<file path="src/rtl/if_fetch_unit_pkg.sv">
// Shared types and constants for the instruction-fetch stage.
//   ZERO_WORD      : value driven on the instruction bus when nothing is valid
//   fetch_state_e  : fetch FSM encoding (RUN issues, DRAIN drops stale responses)
//   fetch_entry_t  : one response-buffer entry {pc, inst}
//   word_align()   : clears the byte-offset bits of an address
package if_fetch_unit_pkg;

  localparam logic [31:0] ZERO_WORD = '0;

  typedef enum logic {
    FETCH_RUN   = 1'b0,
    FETCH_DRAIN = 1'b1
  } fetch_state_e;

  typedef struct packed {
    logic [31:0] pc;
    logic [31:0] inst;
  } fetch_entry_t;

  function automatic logic [31:0] word_align(input logic [31:0] addr);
    return addr & 32'hFFFF_FFFC;
  endfunction

endpackage

</file>
<file path="src/rtl/if_fetch_unit_fifo.sv">
// Response buffer between instruction memory and the IF/ID register.
// Synchronous FIFO of {pc, inst} entries; the head is read combinationally,
// so an entry written on one edge is visible in the following cycle.
//   clk, rst : clock, synchronous active-high reset
//   push/din : write an entry (ignored when full or flushing)
//   pop/dout : release the head entry (ignored when empty or flushing)
//   flush    : discard all contents; overrides push and pop
//   full, empty, count : occupancy status
module if_fetch_fifo
  import if_fetch_unit_pkg::*;
#(
  parameter int unsigned DEPTH = 4,
  parameter int unsigned CNT_W = $clog2(DEPTH) + 1
) (
  input  logic             clk,
  input  logic             rst,
  input  logic             push,
  input  logic             pop,
  input  logic             flush,
  input  fetch_entry_t     din,
  output fetch_entry_t     dout,
  output logic             full,
  output logic             empty,
  output logic [CNT_W-1:0] count
);

  localparam int unsigned PTR_W = $clog2(DEPTH);

  fetch_entry_t     mem_q [DEPTH];
  fetch_entry_t     mem_d [DEPTH];
  logic [PTR_W-1:0] wr_ptr_q, wr_ptr_d;
  logic [PTR_W-1:0] rd_ptr_q, rd_ptr_d;
  logic [CNT_W-1:0] count_q, count_d;
  logic             do_push, do_pop;

  assign full  = (count_q == CNT_W'(DEPTH));
  assign empty = (count_q == '0);
  assign count = count_q;
  assign dout  = mem_q[rd_ptr_q];

  always_comb begin
    mem_d    = mem_q;
    wr_ptr_d = wr_ptr_q;
    rd_ptr_d = rd_ptr_q;
    count_d  = count_q;
    do_push  = push && !full && !flush;
    do_pop   = pop && !empty && !flush;
    if (flush) begin
      wr_ptr_d = '0;
      rd_ptr_d = '0;
      count_d  = '0;
    end else begin
      if (do_push) begin
        mem_d[wr_ptr_q] = din;
        wr_ptr_d        = wr_ptr_q + PTR_W'(1);
      end
      if (do_pop) begin
        rd_ptr_d = rd_ptr_q + PTR_W'(1);
      end
      count_d = count_q + CNT_W'(do_push) - CNT_W'(do_pop);
    end
  end

  always_ff @(posedge clk) begin
    if (rst) begin
      wr_ptr_q <= '0;
      rd_ptr_q <= '0;
      count_q  <= '0;
    end else begin
      wr_ptr_q <= wr_ptr_d;
      rd_ptr_q <= rd_ptr_d;
      count_q  <= count_d;
    end
  end

  // Storage needs no reset: entries are only observed through count/empty.
  always_ff @(posedge clk) begin
    mem_q <= mem_d;
  end

endmodule

</file>
<file path="src/rtl/if_fetch_unit.sv">
// Instruction-fetch stage. Owns the fetch PC, issues word reads to imem,
// buffers in-order responses and presents {pc_o, if_inst} to IF/ID.
//   clk, rst                  : clock, synchronous active-high reset
//   imem_req/addr/gnt         : request handshake (addr held while !gnt)
//   imem_rvalid/rdata         : in-order read responses
//   id_stall                  : IF/ID holding; head is not consumed
//   branch_en/branch_target   : redirect, highest priority
//   if_valid/if_inst/pc_o     : buffered instruction, zero when not valid
module if_fetch_unit
  import if_fetch_unit_pkg::*;
#(
  parameter logic [31:0] RESET_PC   = 32'h0000_0000,
  parameter int unsigned FIFO_DEPTH = 4,
  parameter int unsigned CNT_W      = $clog2(FIFO_DEPTH) + 1
) (
  input  logic        clk,
  input  logic        rst,
  output logic        imem_req,
  output logic [31:0] imem_addr,
  input  logic        imem_gnt,
  input  logic        imem_rvalid,
  input  logic [31:0] imem_rdata,
  input  logic        id_stall,
  input  logic        branch_en,
  input  logic [31:0] branch_target,
  output logic        if_valid,
  output logic [31:0] if_inst,
  output logic [31:0] pc_o
);

  fetch_state_e     state_q, state_d;
  logic [31:0]      fetch_pc_q, fetch_pc_d;
  logic [31:0]      resp_pc_q, resp_pc_d;
  logic [CNT_W-1:0] outstanding_q, outstanding_d;
  logic [CNT_W-1:0] discard_q, discard_d;

  logic [CNT_W-1:0] fifo_cnt;
  logic             fifo_full, fifo_empty;
  fetch_entry_t     fifo_head, fifo_din;
  logic [CNT_W:0]   credit_used;
  logic             issue, drop, resp_push, pop;

  // Credits cover both in-flight and buffered entries, so a response can never
  // find the buffer full.
  assign credit_used = {1'b0, outstanding_q} + {1'b0, fifo_cnt};
  assign issue       = imem_req && imem_gnt;
  assign drop        = imem_rvalid && (discard_q != '0);
  assign resp_push   = imem_rvalid && !drop && !branch_en;
  assign pop         = if_valid && !id_stall && !branch_en;
  assign fifo_din    = '{pc: resp_pc_q, inst: imem_rdata};

  assign imem_addr = fetch_pc_q;
  assign if_valid  = !fifo_empty;
  assign if_inst   = if_valid ? fifo_head.inst : ZERO_WORD;
  assign pc_o      = if_valid ? fifo_head.pc : ZERO_WORD;

  // Datapath: PCs and counters.
  always_comb begin
    fetch_pc_d    = fetch_pc_q;
    resp_pc_d     = resp_pc_q;
    outstanding_d = outstanding_q + CNT_W'(issue) - CNT_W'(imem_rvalid);
    discard_d     = discard_q - CNT_W'(drop);
    if (branch_en) begin
      // Every request still outstanding after this cycle belongs to the old path.
      discard_d  = outstanding_d;
      fetch_pc_d = word_align(branch_target);
      resp_pc_d  = word_align(branch_target);
    end else begin
      if (issue) fetch_pc_d = fetch_pc_q + 32'd4;
      if (resp_push && !fifo_full) resp_pc_d = resp_pc_q + 32'd4;
    end
  end

  // FSM next state.
  always_comb begin
    state_d = state_q;
    if (branch_en) begin
      state_d = (discard_d != '0) ? FETCH_DRAIN : FETCH_RUN;
    end else if (state_q == FETCH_DRAIN && discard_d == '0) begin
      state_d = FETCH_RUN;
    end
  end

  // FSM output.
  always_comb begin
    imem_req = !rst && (state_q == FETCH_RUN) && !branch_en &&
               (credit_used < (CNT_W + 1)'(FIFO_DEPTH));
  end

  // State register.
  always_ff @(posedge clk) begin
    if (rst) begin
      state_q       <= FETCH_RUN;
      fetch_pc_q    <= RESET_PC;
      resp_pc_q     <= RESET_PC;
      outstanding_q <= '0;
      discard_q     <= '0;
    end else begin
      state_q       <= state_d;
      fetch_pc_q    <= fetch_pc_d;
      resp_pc_q     <= resp_pc_d;
      outstanding_q <= outstanding_d;
      discard_q     <= discard_d;
    end
  end

  if_fetch_fifo #(
    .DEPTH (FIFO_DEPTH),
    .CNT_W (CNT_W)
  ) u_fifo (
    .clk   (clk),
    .rst   (rst),
    .push  (resp_push),
    .pop   (pop),
    .flush (branch_en),
    .din   (fifo_din),
    .dout  (fifo_head),
    .full  (fifo_full),
    .empty (fifo_empty),
    .count (fifo_cnt)
  );

endmodule

</file>
<file path="config.mk">
export PLATFORM = asap7
export DESIGN_NAME = if_fetch_unit
export DESIGN_NICKNAME = d
export VERILOG_FILES = /design/src/rtl/if_fetch_unit_pkg.sv /design/src/rtl/if_fetch_unit_fifo.sv /design/src/rtl/if_fetch_unit.sv
export SDC_FILE = /design/constraint.sdc
export NUM_CORES = 1
export LEC_CHECK = 0
export ABC_AREA = 1
export BUFFER_PORTS_ARGS = -buffer_cell BUFx4_ASAP7_75t_R
export CORE_MARGIN = 2
export CORE_UTILIZATION = 50
export CORNER = BC
export CTS_CLUSTER_DIAMETER = 15
export DETAILED_ROUTE_END_ITERATION = 8
export PLACE_DENSITY = 0.71
export SYNTH_ARGS = -nofsm -noshare
export SYNTH_HDL_FRONTEND = slang
export SYNTH_SLANG_ARGS = --single-unit
</file>
<file path="constraint.sdc">
# times in ps, capacitances in fF
create_clock -name clk -period 310 [get_ports clk]
set_input_delay 31 -clock clk [delete_from_list [all_inputs] [get_ports clk]]
set_output_delay 31 -clock clk [all_outputs]
set_load 2 [all_outputs]
</file>
* Word-level counts from Yosys, hierarchy flattened
Index checks and enable logic that the tools add are counted.
Widths: inputs -> output; s select.
** Storage, ports and cells
- Flip-flop bits (word level) :: 334
- Input bits :: 70
- Output and inout port bits :: 98
- Word-level logic and storage cells :: 83
** Cells by class
- $lt $le $gt $ge :: 4
- Multiplexer cells :: 16
- Bitwise logic cells :: 4
- Eq/ne operators :: 1
- Add/sub/neg operators :: 10
- Reduce and logical (&&, ||, !) cells :: 30
** Operator list (number)
- $bwmux 256 :: 1
- $mux 32 :: 6
- $mux 64 :: 3
- $bmux 64 s2 :: 1
- $demux 64 s2 :: 1
- $add 32x3->32 const B :: 2
- $logic_and 1x1->1 :: 15
- $sub 3x1->3 :: 3
- $add 3x1->3 :: 2
- $ge 3x3->1 const B :: 2
- $logic_not 1->1 :: 6
- $logic_not 3->1 :: 2
- $not 2->3 :: 2
- $reduce_bool 2->1 :: 3
- $reduce_bool 3->1 :: 2
- $add 2x1->2 const B :: 2
- $add 3x3->4 :: 1
- $lt 4x3->1 const B :: 1
- $eq 3x3->1 const B :: 1
- $lt 3x1->1 const B :: 1
- $mux 1 :: 3
- $mux 3 :: 1
- $not 1->1 :: 2
- $reduce_and 2->1 :: 1
- $reduce_or 2->1 :: 1

* Logic depth before layout (Yosys ltp)
Gate-level depths: netlist of the first run.
- Word-level depth :: 12
- Depth in mapped cells :: 14
- Depth with buffers taken out :: 12

* By module
From an unflattened synthesis of the first run, not the netlist that was laid out.
** Second synthesis, totals
- Cells, all modules :: 1915
- Area, all modules :: 242.538 um^2
** Modules (own cells, without submodules)
- if_fetch_fifo :: sequential area each 76.691 um^2, cells an instance 1247, instances 1, area an instance 167.480 um^2
- if_fetch_unit :: sequential area each 19.537 um^2, cells an instance 668, instances 1, area an instance 75.058 um^2

* Worst setup path after synthesis of the first run
OpenSTA, ideal clock, no wires.
- Kind :: register to register
- From :: reg u_fifo.count_q[1], in the netlist u_fifo.count[1]
- To :: reg state_q
- Stages on the path, launching flop included :: 13
- Data arrival time :: 248.9 ps
- Path slack :: 45.9 ps
- Required time :: 294.8 ps
- Period minus slack after synthesis :: 264.1 ps
- Path buffers :: 1
- Library setup time :: 15.2 ps
- Cell sequence :: DFFHQNx1 BUFx6f AND2x4 OAI21x1 NOR2x2 NAND3x1 AOI21x1 FAx1 XOR2x2 XOR2x2 AO22x1 NOR2x1 AOI21x1
** On the way
- Cells in the longest elaborated chain, start to end :: 10
- Elaborated cells between the ends (all ways) :: 13
- Classes of those cells :: 3 x add/sub; 1 x order compare; 3 x mux; 6 x reduce/logical
** Ends and longest elaborated chain
- start, declared :: RTL line if_fetch_unit_fifo.sv:33 : logic [CNT_W-1:0] count_q, count_d;
- start signal, assigned :: RTL line if_fetch_unit_fifo.sv:72 : count_q <= count_d;
- $add 3x3->4 (*) :: RTL line if_fetch_unit.sv:45 : assign credit_used = {1'b0, outstanding_q} + {1'b0, fifo_cnt};
- $lt 4x3->1 (*) :: RTL line if_fetch_unit.sv:87 : (credit_used < (CNT_W + 1)'(FIFO_DEPTH));
- $logic_and 1x1->1 (*) :: RTL line if_fetch_unit.sv:86 : imem_req = !rst && (state_q == FETCH_RUN) && !branch_en &&
- net imem_req :: RTL line if_fetch_unit.sv:18 : output logic imem_req,
- $logic_and 1x1->1 (*) :: RTL line if_fetch_unit.sv:46 : assign issue = imem_req && imem_gnt;
- $add 3x1->3 (*) :: RTL line if_fetch_unit.sv:61 : outstanding_d = outstanding_q + CNT_W'(issue) - CNT_W'(imem_rvalid);
- $sub 3x1->3 (*) :: RTL line if_fetch_unit.sv:61
- $mux 3 (*) :: RTL line if_fetch_unit.sv:63 : if (branch_en) begin
- $reduce_bool 3->1 or $logic_not 3->1 (tied branches) :: RTL line if_fetch_unit.sv:78, if_fetch_unit.sv:79
- $mux 1 or $logic_and 1x1->1 (tied branches) :: RTL line if_fetch_unit.sv:78, if_fetch_unit.sv:79
- $mux 1 or $reduce_bool 2->1 (tied branches)
- end signal, assigned :: RTL line if_fetch_unit.sv:99 : state_q <= state_d;
- end, declared :: RTL line if_fetch_unit.sv:31 : fetch_state_e state_q, state_d;
The timed path passes the listed nets; every way through them passes the cells marked *.
A chain may end at the register's enable or synchronous reset.

* Worst setup path after layout of the first run
- From :: reg u_fifo.rd_ptr_q[1]
- To :: out if_inst[7]
** On the way
- Cells in the longest elaborated chain, start to end :: 5
** Ends and longest elaborated chain
- start, declared :: RTL line if_fetch_unit_fifo.sv:32 : logic [PTR_W-1:0] rd_ptr_q, rd_ptr_d;
- start signal, assigned :: RTL line if_fetch_unit_fifo.sv:71 : rd_ptr_q <= rd_ptr_d;
- $not 2->3 (implied by the code) :: RTL line if_fetch_unit_fifo.sv:39 : assign dout = mem_q[rd_ptr_q];
- $bmux 64 s2 :: RTL line if_fetch_unit_fifo.sv:39
- $mux 64 (implied by the code) (2 in a row) :: RTL line if_fetch_unit_fifo.sv:39
- $mux 32 :: RTL line if_fetch_unit.sv:54 : assign if_inst = if_valid ? fifo_head.inst : ZERO_WORD;
- end, declared :: RTL line if_fetch_unit.sv:27 : output logic [31:0] if_inst,
No other way between the ends. The select of a mux whose other input is x is not followed.

==> metrics.csv, run 1 <==
stage,metric,value,unit
critical_path,worstPathMaxFanout,125,
placed_design,portBuffers,161,
timing,max_slew_margin,55.3,%
critical_path,r2r_cells,12,
timing,setup_violations,0,
yosys,yosys.area.top_type,DFFHQNx1,
critical_path,setup.worst_path.start_class,register,
timing,finalHoldViolCount,0,
timing,drv_slew,0,
detailed_routing,m2Wirelength,2.04,mm
timing,tightest_slew,143,ps
timing,fin_crit,308,ps
detailed_routing,routed_wl,4.91,mm
grt,grt_max_degree,126,
final_layout,area_delta_synth_final,12.0,%
detailed_routing,wl_m3,2.30,mm
timing,worst_clock_skew,7.93,ps
grt,grt_pass1_vias,14887,
yosys,yosysTopAreaCellShare,40.1,%
timing,rsz0062_at_grt,yes,
yosys,post-synth-top-count-cell,DFFHQNx1,
grt,grt.busiest_layer,M2,
grt,grt_usage,8.80,%
job,drv_cap,0,
floorplanning,chipWidth,25.6,µm
critical_path,cp-endpoint,if_inst[7],
critical_path,r2r-end,state_q,
detailed_routing,post-route-drc-count,0,
placed_design,dpl.cell_count,2049,
floorplanning,rows,79,
yosys,yosysWarnings,1,
critical_path,crit_type,reg2out,
grt,globalRouteOverflowTotal,0,
floorplanning,fp.dieH,25.6,µm
timing,clock.fmax,3250,MHz
clock_network,cts_root_buf,BUFx8,
yosys,ys_seq_area_share,40.1,%
power_and_ir_drop,power,4.56,mW
grt,m2_usage,21.5,%
critical_path,cp-startpoint,u_fifo.rd_ptr_q[1],
yosys,avgSynthCellArea,0.128,µm²
grt,grt_pass1_wl,7.74,mm
placed_design,place_hpwl,3.29,mm
final_layout,drive_gt1_share,35.0,%
clock_network,clockBufferDepth,3,
final_layout,multiInputGateArea,124,µm²
yosys,postSynth.asyncResetShare,0,%
yosys,syn_area,234,µm²
final_layout,fin_area,262,µm²
final_layout,regArea,93.9,µm²
detailed_routing,avgRoutedWirePerCell,2.26,µm
clock_network,cts_made_buffers,18,
detailed_routing,vias,16228,
placed_design,placed_cell_area,248,µm²
grt,gr-usage-m3,17.3,%
status,outcome,completed,
clock_network,cts_tree,built,
detailed_routing,drtPass1Iterations,4,
yosys,ys_top_cells_by_count,"322 x DFFHQNx1, 318 x NAND2x1, 306 x OA21x2",
yosys,syn_inst,1826,
critical_path,regToRegStartpoint,u_fifo.count[0],
yosys,ys_ff_latch,322,
final_layout,fillers,2362,
grt,use_m4,2.56,%
critical_path,required,279,ps
yosys,synth_cell_types,37,
floorplanning,start_util,51.0,%
critical_path,cp_data_arrival_time,277,ps
yosys,synth_ff_type,DFFHQNx1,
clock_network,clock_latency,69,ps
detailed_routing,route.m4.wl,459,µm
critical_path,regToRegSetupSlack,40,ps
power_and_ir_drop,power_leakage,172,nW
final_layout,n_antenna_cell,0,
final_layout,fin_cells,2177,
power_and_ir_drop,cellPowerDensity,17400,mW/mm²
floorplanning,core_area,460,µm²
final_layout,utilization,57.1,%
clock_network,h-tree-depth,1,
detailed_routing,ant_nets,0,
clock_network,clock_sinks,322,
final_layout,layout.nets,2079,
min_path,worstHoldPathType,in2reg,
timing,period_share,99.3,%
floorplanning,die_area,658,µm²
critical_path,cp-end-kind,output port,
power_and_ir_drop,ir_drop,11.4,mV
placed_design,gp_congestion,0.560,
clock_network,clkTransAtPathRegs,20,ps
yosys,synth_area_leaders,"DFFHQNx1 40%, OA21x2 13%, NAND2x1 12%, AO21x1 11%, AOI21x1 5.6%",
floorplanning,ios,168,
detailed_routing,vias_per_cell,7.45,
detailed_routing,drt_iter0_drc,268,
==> worst min path at each step <==
stage                                  from                 to  slack, ps  cells after the start
after floorplan           branch_target[14]      resp_pc_q[14]         33                      2
after global placement    u_fifo.mem_q[109]  u_fifo.mem_q[109]         44                      2
after detailed placement  u_fifo.mem_q[223]  u_fifo.mem_q[223]         44                      2
after CTS                       imem_rvalid   outstanding_q[0]        0.4                      4
after global routing                    rst       resp_pc_q[7]          1                      3
final                                   rst       resp_pc_q[7]       0.04                      3
==> layout make-up <==
cell class / instances / share of cell area, %
multi-input cells: 1258 / 47.2
flip-flops and latches: 322 / 35.8
repair buffers: 296 / 10.7
clock buffers: 31 / 2.61
inverters: 107 / 1.85
well taps: 158 / 1.76
tie cells: 4 / 0.0667
clock inverters: 1 / 0.0278
==> what timing repair did <==
item | CTS | global route
endpoints found under the hold margin | 177 | 0
setup buffers | 0 | 0
pin swaps | 0 | 0
setup endpoints to repair | 1 | 33
gates resized for setup | 1 | 5
hold buffers | 96 | 0
==> placed cells by master (no fill, tap or decap), drive strengths merged, types with 4 or more instances in the layout <==
cell	Yosys	layout
AO21	287	287
DFFHQN	322	322
AND2	30	30
TIELO	1	4
OR4	8	8
NAND3	25	25
NOR2	66	66
NAND2	324	324
OAI22	5	5
OR3	4	4
AND4	7	7
AND3	23	23
BUF	138	327
INV	107	108
OAI21	29	29
OA21	306	306
XOR2	12	12
AOI21	113	113
OR2	6	6
==> routing by layer <==
| layer | share of wire (%) | vias up |
|---|---|---|
| M7 | 0 | - |
| M6 | 0 | 0 |
| M5 | 2.4 | 0 |
| M4 | 9.3 | 99 |
| M3 | 47 | 744 |
| M2 | 41 | 8943 |
| M1 | - | 6442 |
==> worst max-delay path, stage by stage, from the launching register on <==
cell	delay, ps
DFFHQNx2	49
BUFx10	33
AO21x1	35
AO21x1	18
AOI21x1	9
BUFx4	24
==> cell families after synthesis <==
logic type	count (synthesis)	share of synthesized area, %
AOI/OAI and AO/OA	745	31.8
and+or+nand+nor	498	20.0
DFF	322	40.1
buffers and inverters	245	7.09
xor gates and xnor gates	13	0.896
adders and majority gates	2	0.174
other	1	0.0187
==> sequential cells by signal, summed over array words and instances, names as in the netlist <==
name             count
u_fifo.mem_q       248
state_q              1
outstanding_q        3
imem_addr           30
u_fifo.count         3
resp_pc_q           30
u_fifo.wr_ptr_q      2
u_fifo.rd_ptr_q      2
discard_q            3
==> power by group <==
group / switching, mW / internal (mW) / total (mW) / leakage [nW]
sequential: 0.203 / 2.04 / 2.24 / 44.9
combinational: 0.478 / 0.709 / 1.19 / 121
clock: 0.544 / 0.591 / 1.13 / 6.55
total: 1.23 / 3.34 / 4.56 / 172
==> metrics by stage <==
step	TNS (ps)	hold slack, ps	setup WS, ps
finish	0	0.0415	2.20
global route	-8.90	1.02	-2.54
CTS	0	0.366	5.39
detailed placement	0	44.0	26.8
global placement	0	44.0	28.6
floorplan	0	32.5	45.9
Power figures use the tool's default switching activity.
==> inputs of run 2 (changes only) <==
--- a/config.mk
+++ b/config.mk
@@ -12,6 +12,7 @@
 export CORNER = BC
 export CTS_CLUSTER_DIAMETER = 15
 export DETAILED_ROUTE_END_ITERATION = 8
+export GPL_TIMING_DRIVEN = 0
 export PLACE_DENSITY = 0.71
 export SYNTH_ARGS = -nofsm -noshare
 export SYNTH_HDL_FRONTEND = slang
==> metrics.csv, run 2 (synthesis gave the netlist of run 1 again) <==
stage,metric,value,unit
min_path,whs_path_depth,4,
detailed_routing,avgRoutedWirePerCell,2.44,µm
final_layout,area_delta_synth_final,15.1,%
clock_network,h-tree-depth,1,
detailed_routing,routed_wl,5.54,mm
final_layout,drive_gt1_share,37.6,%
final_layout,final_common_cell,DFFHQNx1,
power_and_ir_drop,ir_drop,11.1,mV
floorplanning,core_area,460,µm²
power_and_ir_drop,power_leakage,180,nW
clock_network,clockBufferDepth,3,
detailed_routing,post-route-drc-count,0,
final_layout,n_antenna_cell,0,
clock_network,cts_setup_buffers,0,
critical_path,regToRegSetupSlack,37,ps
critical_path,cp_data_arrival_time,266,ps
clock_network,clock_sinks,322,
detailed_routing,vias_per_cell,7.45,
critical_path,r2r_cells,12,
final_layout,largest_register_ffs,248,
critical_path,cp-end-kind,output port,
grt,grt_max_degree,25,
min_path,worstHoldPathType,in2reg,
grt,globalRouteOverflowTotal,0,
timing,worst_clock_skew,9.94,ps
timing,setup_tns,0,ps
status,outcome,completed,
grt,grt_pass1_vias,15678,
floorplanning,rows,79,
floorplanning,fp.dieH,25.6,µm
timing,finalHoldViolCount,0,
floorplanning,ios,168,
timing,period_share,95.7,%
detailed_routing,drtPass1Iterations,4,
clock_network,clock_latency,70,ps
clock_network,cts_root_buf,BUFx8,
timing,clock.fmax,3370,MHz
final_layout,utilization,58.7,%
detailed_routing,ant_nets,0,
floorplanning,start_util,51.0,%
final_layout,layout.nets,2178,
placed_design,gp_congestion,0.590,
placed_design,place_hpwl,4.02,mm
timing,drv_slew,0,
floorplanning,chipWidth,25.6,µm
grt,grt_pass1_wl,8.55,mm
detailed_routing,drt_iter0_drc,246,
critical_path,crit_type,reg2out,
final_layout,layout_common_cells,"322 x DFFHQNx1, 318 x NAND2x1, 306 x OA21x2",
placed_design,portBuffers,159,
critical_path,required,279,ps
detailed_routing,vias,16943,
job,drv_cap,0,
clock_network,cts_made_buffers,18,
grt,grt_usage,9.96,%
timing,fin_crit,297,ps
clock_network,cts_tree,built,
critical_path,worstPathMaxFanout,10,
critical_path,setup.worst_path.start_class,register,
timing,tightest_slew,62.3,ps
timing,rsz0062_at_grt,no,
power_and_ir_drop,cellPowerDensity,17100,mW/mm²
clock_network,clkTransAtPathRegs,15,ps
timing,setup_violations,0,
final_layout,regMostFlops,u_fifo.mem_q,
timing,max_slew_margin,80.5,%
floorplanning,die_area,658,µm²
==> run 2: cell types whose count changed in the layout (fill, tap and decap cells not counted), moves of 3 or more <==
| cell | delta |
|---|---|
| BUFx6f | -9 |
| OR3x1 | +4 |
| BUFx4f | +13 |
| BUFx2 | +76 |
| BUFx3 | +18 |
| DFFHQNx2 | -3 |
| DFFHQNx1 | +3 |
| OR3x4 | -4 |
==> run 2: path summary, 6_finish.rpt <==
| check | to | from |
|---|---|---|
| worst min-delay path | imem_addr[7] | branch_target[7] |
| worst max register to register | state_q | u_fifo.count[0] |
| worst min register to register | u_fifo.mem_q[135] | u_fifo.mem_q[135] |
| worst max-delay path | pc_o[13] | u_fifo.rd_ptr_q[1] |
==> run 2: repair_timing <==
item	4_1_cts	5_1_grt
endpoints found under the setup margin	4	0
resized for setup	1	0
hold endpoints to repair	178	1
hold buffers	97	1
==> run 2: power by group <==
group | switching, mW | internal (mW) | total, mW
logic | 0.495 | 0.718 | 1.21
clock network | 0.564 | 0.611 | 1.17
registers | 0.199 | 2.04 | 2.24
total | 1.26 | 3.36 | 4.62
==> run 2: layout make-up <==
class | instances | area, µm²
clock buffers | 28 | 6.81
plain buffers | 138 | 11.8
flip-flops and latches | 322 | 93.9
inverters | 107 | 4.81
multi-input cells | 1258 | 124
repair buffers | 257 | 23.4
fillers | 2402 | 190
tie cells | 4 | 0.175
well taps | 158 | 4.61
clock inverters | 2 | 0.496
==> run 2: worst max-delay path, stage by stage (launching register included) <==
cell	delay, ps
DFFHQNx1	36
BUFx2	25
INVx2	18
BUFx2	28
BUFx2	29
AO21x1	23
AOI21x1	11
BUFx4	23
==> run 2: metal layers <==
| metal | global-route usage [%] | wire length, µm |
|---|---|---|
| M2 | 23.5 | 2220 |
| M3 | 20.8 | 2690 |
| M4 | 2.60 | 506 |
| M5 | 1.28 | 115 |
| M6 | 0 | 0 |
| M7 | 0 | 0 |
==> run 2: through the flow <==
step | area (µm²) | setup WS, ps | cells | hold slack, ps | total power, mW
after floorplan | 234 | 45.9 | 1829 | 32.5 | 3.29
after global placement | 255 | 27.8 | 2146 | 44.0 | 3.46
after detailed placement | 255 | 25.8 | 2146 | 44.0 | 3.47
after CTS | 270 | 10.5 | 2273 | 0.464 | 4.64
after global routing | 270 | 1.15 | 2274 | 1.97 | 4.74
final | 270 | 13.2 | 2274 | 3.27 | 4.62
==> inputs of run 3 (changes only) <==
--- a/config.mk
+++ b/config.mk
@@ -7,13 +7,15 @@
 export LEC_CHECK = 0
 export ABC_AREA = 1
 export BUFFER_PORTS_ARGS = -buffer_cell BUFx4_ASAP7_75t_R
+export CELL_PAD_IN_SITES_DETAIL_PLACEMENT = 1
+export CELL_PAD_IN_SITES_GLOBAL_PLACEMENT = 2
 export CORE_MARGIN = 2
-export CORE_UTILIZATION = 50
+export CORE_UTILIZATION = 40
 export CORNER = BC
 export CTS_CLUSTER_DIAMETER = 15
 export DETAILED_ROUTE_END_ITERATION = 8
 export GPL_TIMING_DRIVEN = 0
-export PLACE_DENSITY = 0.71
+export PLACE_DENSITY_LB_ADDON = 0.1
 export SYNTH_ARGS = -nofsm -noshare
 export SYNTH_HDL_FRONTEND = slang
 export SYNTH_SLANG_ARGS = --single-unit
==> metrics.csv, run 3 (synthesis gave the netlist of run 1 again) <==
stage,metric,value,unit
final_layout,largest_register_ffs,248,
final_layout,drive_gt1_share,37.5,%
grt,grt_pass1_vias,16429,
floorplanning,chipWidth,28.2,µm
floorplanning,fp.dieH,28.2,µm
min_path,whs_path_depth,5,
detailed_routing,ant_nets,0,
placed_design,portBuffers,159,
timing,drv_slew,0,
min_path,min-delay-start,branch_target[24],
floorplanning,ios,168,
clock_network,clock_sinks,322,
floorplanning,rows,89,
timing,worst_clock_skew,7.45,ps
detailed_routing,drt_iter0_drc,264,
critical_path,worstPathCellList,BUFx6f -> AND3x1 -> BUFx3 -> BUFx2 -> AOI21x1 -> BUFx4,
timing,rsz0062_at_grt,no,
grt,grt_usage,9.21,%
critical_path,cp_num_buf_inv,4,
timing,fin_crit,297,ps
final_layout,layout.nets,2179,
placed_design,place_hpwl,4.49,mm
critical_path,cp_data_arrival_time,266,ps
placed_design,gp_congestion,0.553,
detailed_routing,routed.top_layer,M5,
status,outcome,completed,
critical_path,required,279,ps
grt,globalRouteOverflowTotal,0,
critical_path,slowest_delay,47,ps
floorplanning,die_area,795,µm²
detailed_routing,routed_wl,6.23,mm
final_layout,area_delta_synth_final,15.5,%
final_layout,layout_common_cells,"322 x DFFHQNx1, 318 x NAND2x1, 306 x OA21x2",
clock_network,h-tree-depth,1,
critical_path,r2r_cells,12,
timing,tightest_slew,65.0,ps
critical_path,critPathTopFamily,buffers and inverters,
final_layout,fin_cells,2293,
critical_path,cp_slowest_cell,DFFHQNx1,
detailed_routing,vias_per_cell,7.44,
timing,whs,5.36,ps
grt,grt_max_degree,24,
timing,finalHoldViolCount,0,
clock_network,clkTransAtPathRegs,18,ps
timing,setup_violations,0,
critical_path,setup.worst_path.start_class,register,
grt,grt_pass1_wl,9.41,mm
detailed_routing,route.m4.wl,454,µm
floorplanning,core_area,580,µm²
critical_path,regToRegSetupSlack,37,ps
final_layout,fillers,3769,
final_layout,final_common_cell,DFFHQNx1,
critical_path,regToRegStartpoint,u_fifo.count[1],
timing,clock.fmax,3370,MHz
min_path,worstHoldPathType,in2reg,
floorplanning,start_util,40.4,%
critical_path,crit_type,reg2out,
detailed_routing,avgRoutedWirePerCell,2.72,µm
detailed_routing,post-route-drc-count,0,
timing,max_slew_margin,79.7,%
clock_network,cts_made_buffers,19,
critical_path,r2r-end,state_q,
detailed_routing,vias,17055,
clock_network,cts_tree,built,
power_and_ir_drop,cellPowerDensity,17300,mW/mm²
placed_design,dpl.cell_count,2166,
timing,period_share,95.8,%
final_layout,n_antenna_cell,0,
power_and_ir_drop,power_leakage,181,nW
clock_network,clock_latency,70,ps
min_path,whs_endpoint,imem_addr[24],
critical_path,cp-end-kind,output port,
detailed_routing,wl_m3,3.10,mm
clock_network,cts_setup_buffers,0,
final_layout,regArea,93.9,µm²
clock_network,clockBufferDepth,3,
power_and_ir_drop,ir_drop,5.52,mV
critical_path,worstPathMaxFanout,10,
job,drv_cap,0,
clock_network,cts_root_buf,BUFx8,
detailed_routing,m2Wirelength,2.55,mm
detailed_routing,drtPass1Iterations,5,
final_layout,regMostFlops,u_fifo.mem_q,
timing,setup_tns,0,ps
final_layout,multiInputGateArea,124,µm²
## run 3: metrics by stage
step / instance area (µm²) / power, mW / setup WS [ps] / utilization [%]
CTS: 270 / 4.71 / 0.195 / 46.6
finish: 271 / 4.69 / 13.1 / 46.7
global placement: 256 / 3.47 / 23.3 / 44.1
global route: 271 / 4.82 / 4.36 / 46.7
detailed placement: 256 / 3.48 / 22.6 / 44.1
floorplan: 234 / 3.29 / 45.9 / -
## run 3: layer usage
metal | track usage, % | vias up
M6 | 0 | 0
M4 | 2.59 | 100
M2 | 21.0 | 9669
M3 | 19.6 | 649
M1 | - | 6637
M5 | 1.18 | 0
M7 | 0 | -
## run 3: power breakdown
| group | leakage [nW] | internal (mW) | switching [mW] |
|---|---|---|---|
| clock | 7.31 | 0.655 | 0.581 |
| sequential | 44.8 | 2.04 | 0.199 |
| combinational | 129 | 0.718 | 0.501 |
## run 3: area by class of cell
| cell class | count | share of cell area (%) |
|---|---|---|
| Buffer | 138 | 4.38 |
| Timing Repair Buffer | 257 | 8.64 |
| Tie cell | 4 | 0.0647 |
| Sequential cell | 322 | 34.7 |
| Clock buffer | 27 | 2.65 |
| Inverter | 107 | 1.78 |
| Tap cell | 178 | 1.92 |
| Multi-Input combinational cell | 1258 | 45.7 |
| Clock inverter | 2 | 0.167 |
## run 3: worst max path at each step
stage	from	to	slack [ps]	depth (start not counted)
finish	u_fifo.count[1]	pc_o[12]	13	6
global route	u_fifo.rd_ptr_q[1]	pc_o[10]	4	7
CTS	u_fifo.rd_ptr_q[1]	pc_o[13]	0.2	7
detailed placement	branch_en	state_q	23	13
global placement	branch_en	state_q	23	13
floorplan	u_fifo.count[1]	state_q	46	12
## run 3: worst reg2reg max path, stage by stage (launching register included)
cell	delay [ps]
DFFHQNx1	46
BUFx6f	20
AND2x4	15
OAI21x1	12
NOR2x2	20
NAND3x1	15
AOI21x1	16
FAx1	24
XOR2x2	31
XOR2x2	24
AO22x1	21
NOR2x1	11
AOI21x1	9
## run 3: timing repair
item | CTS | global route
gates resized for setup | 1 | 3
hold buffers | 97 | 1
endpoints found under the setup margin | 50 | 28
endpoints found under the hold margin | 177 | 1
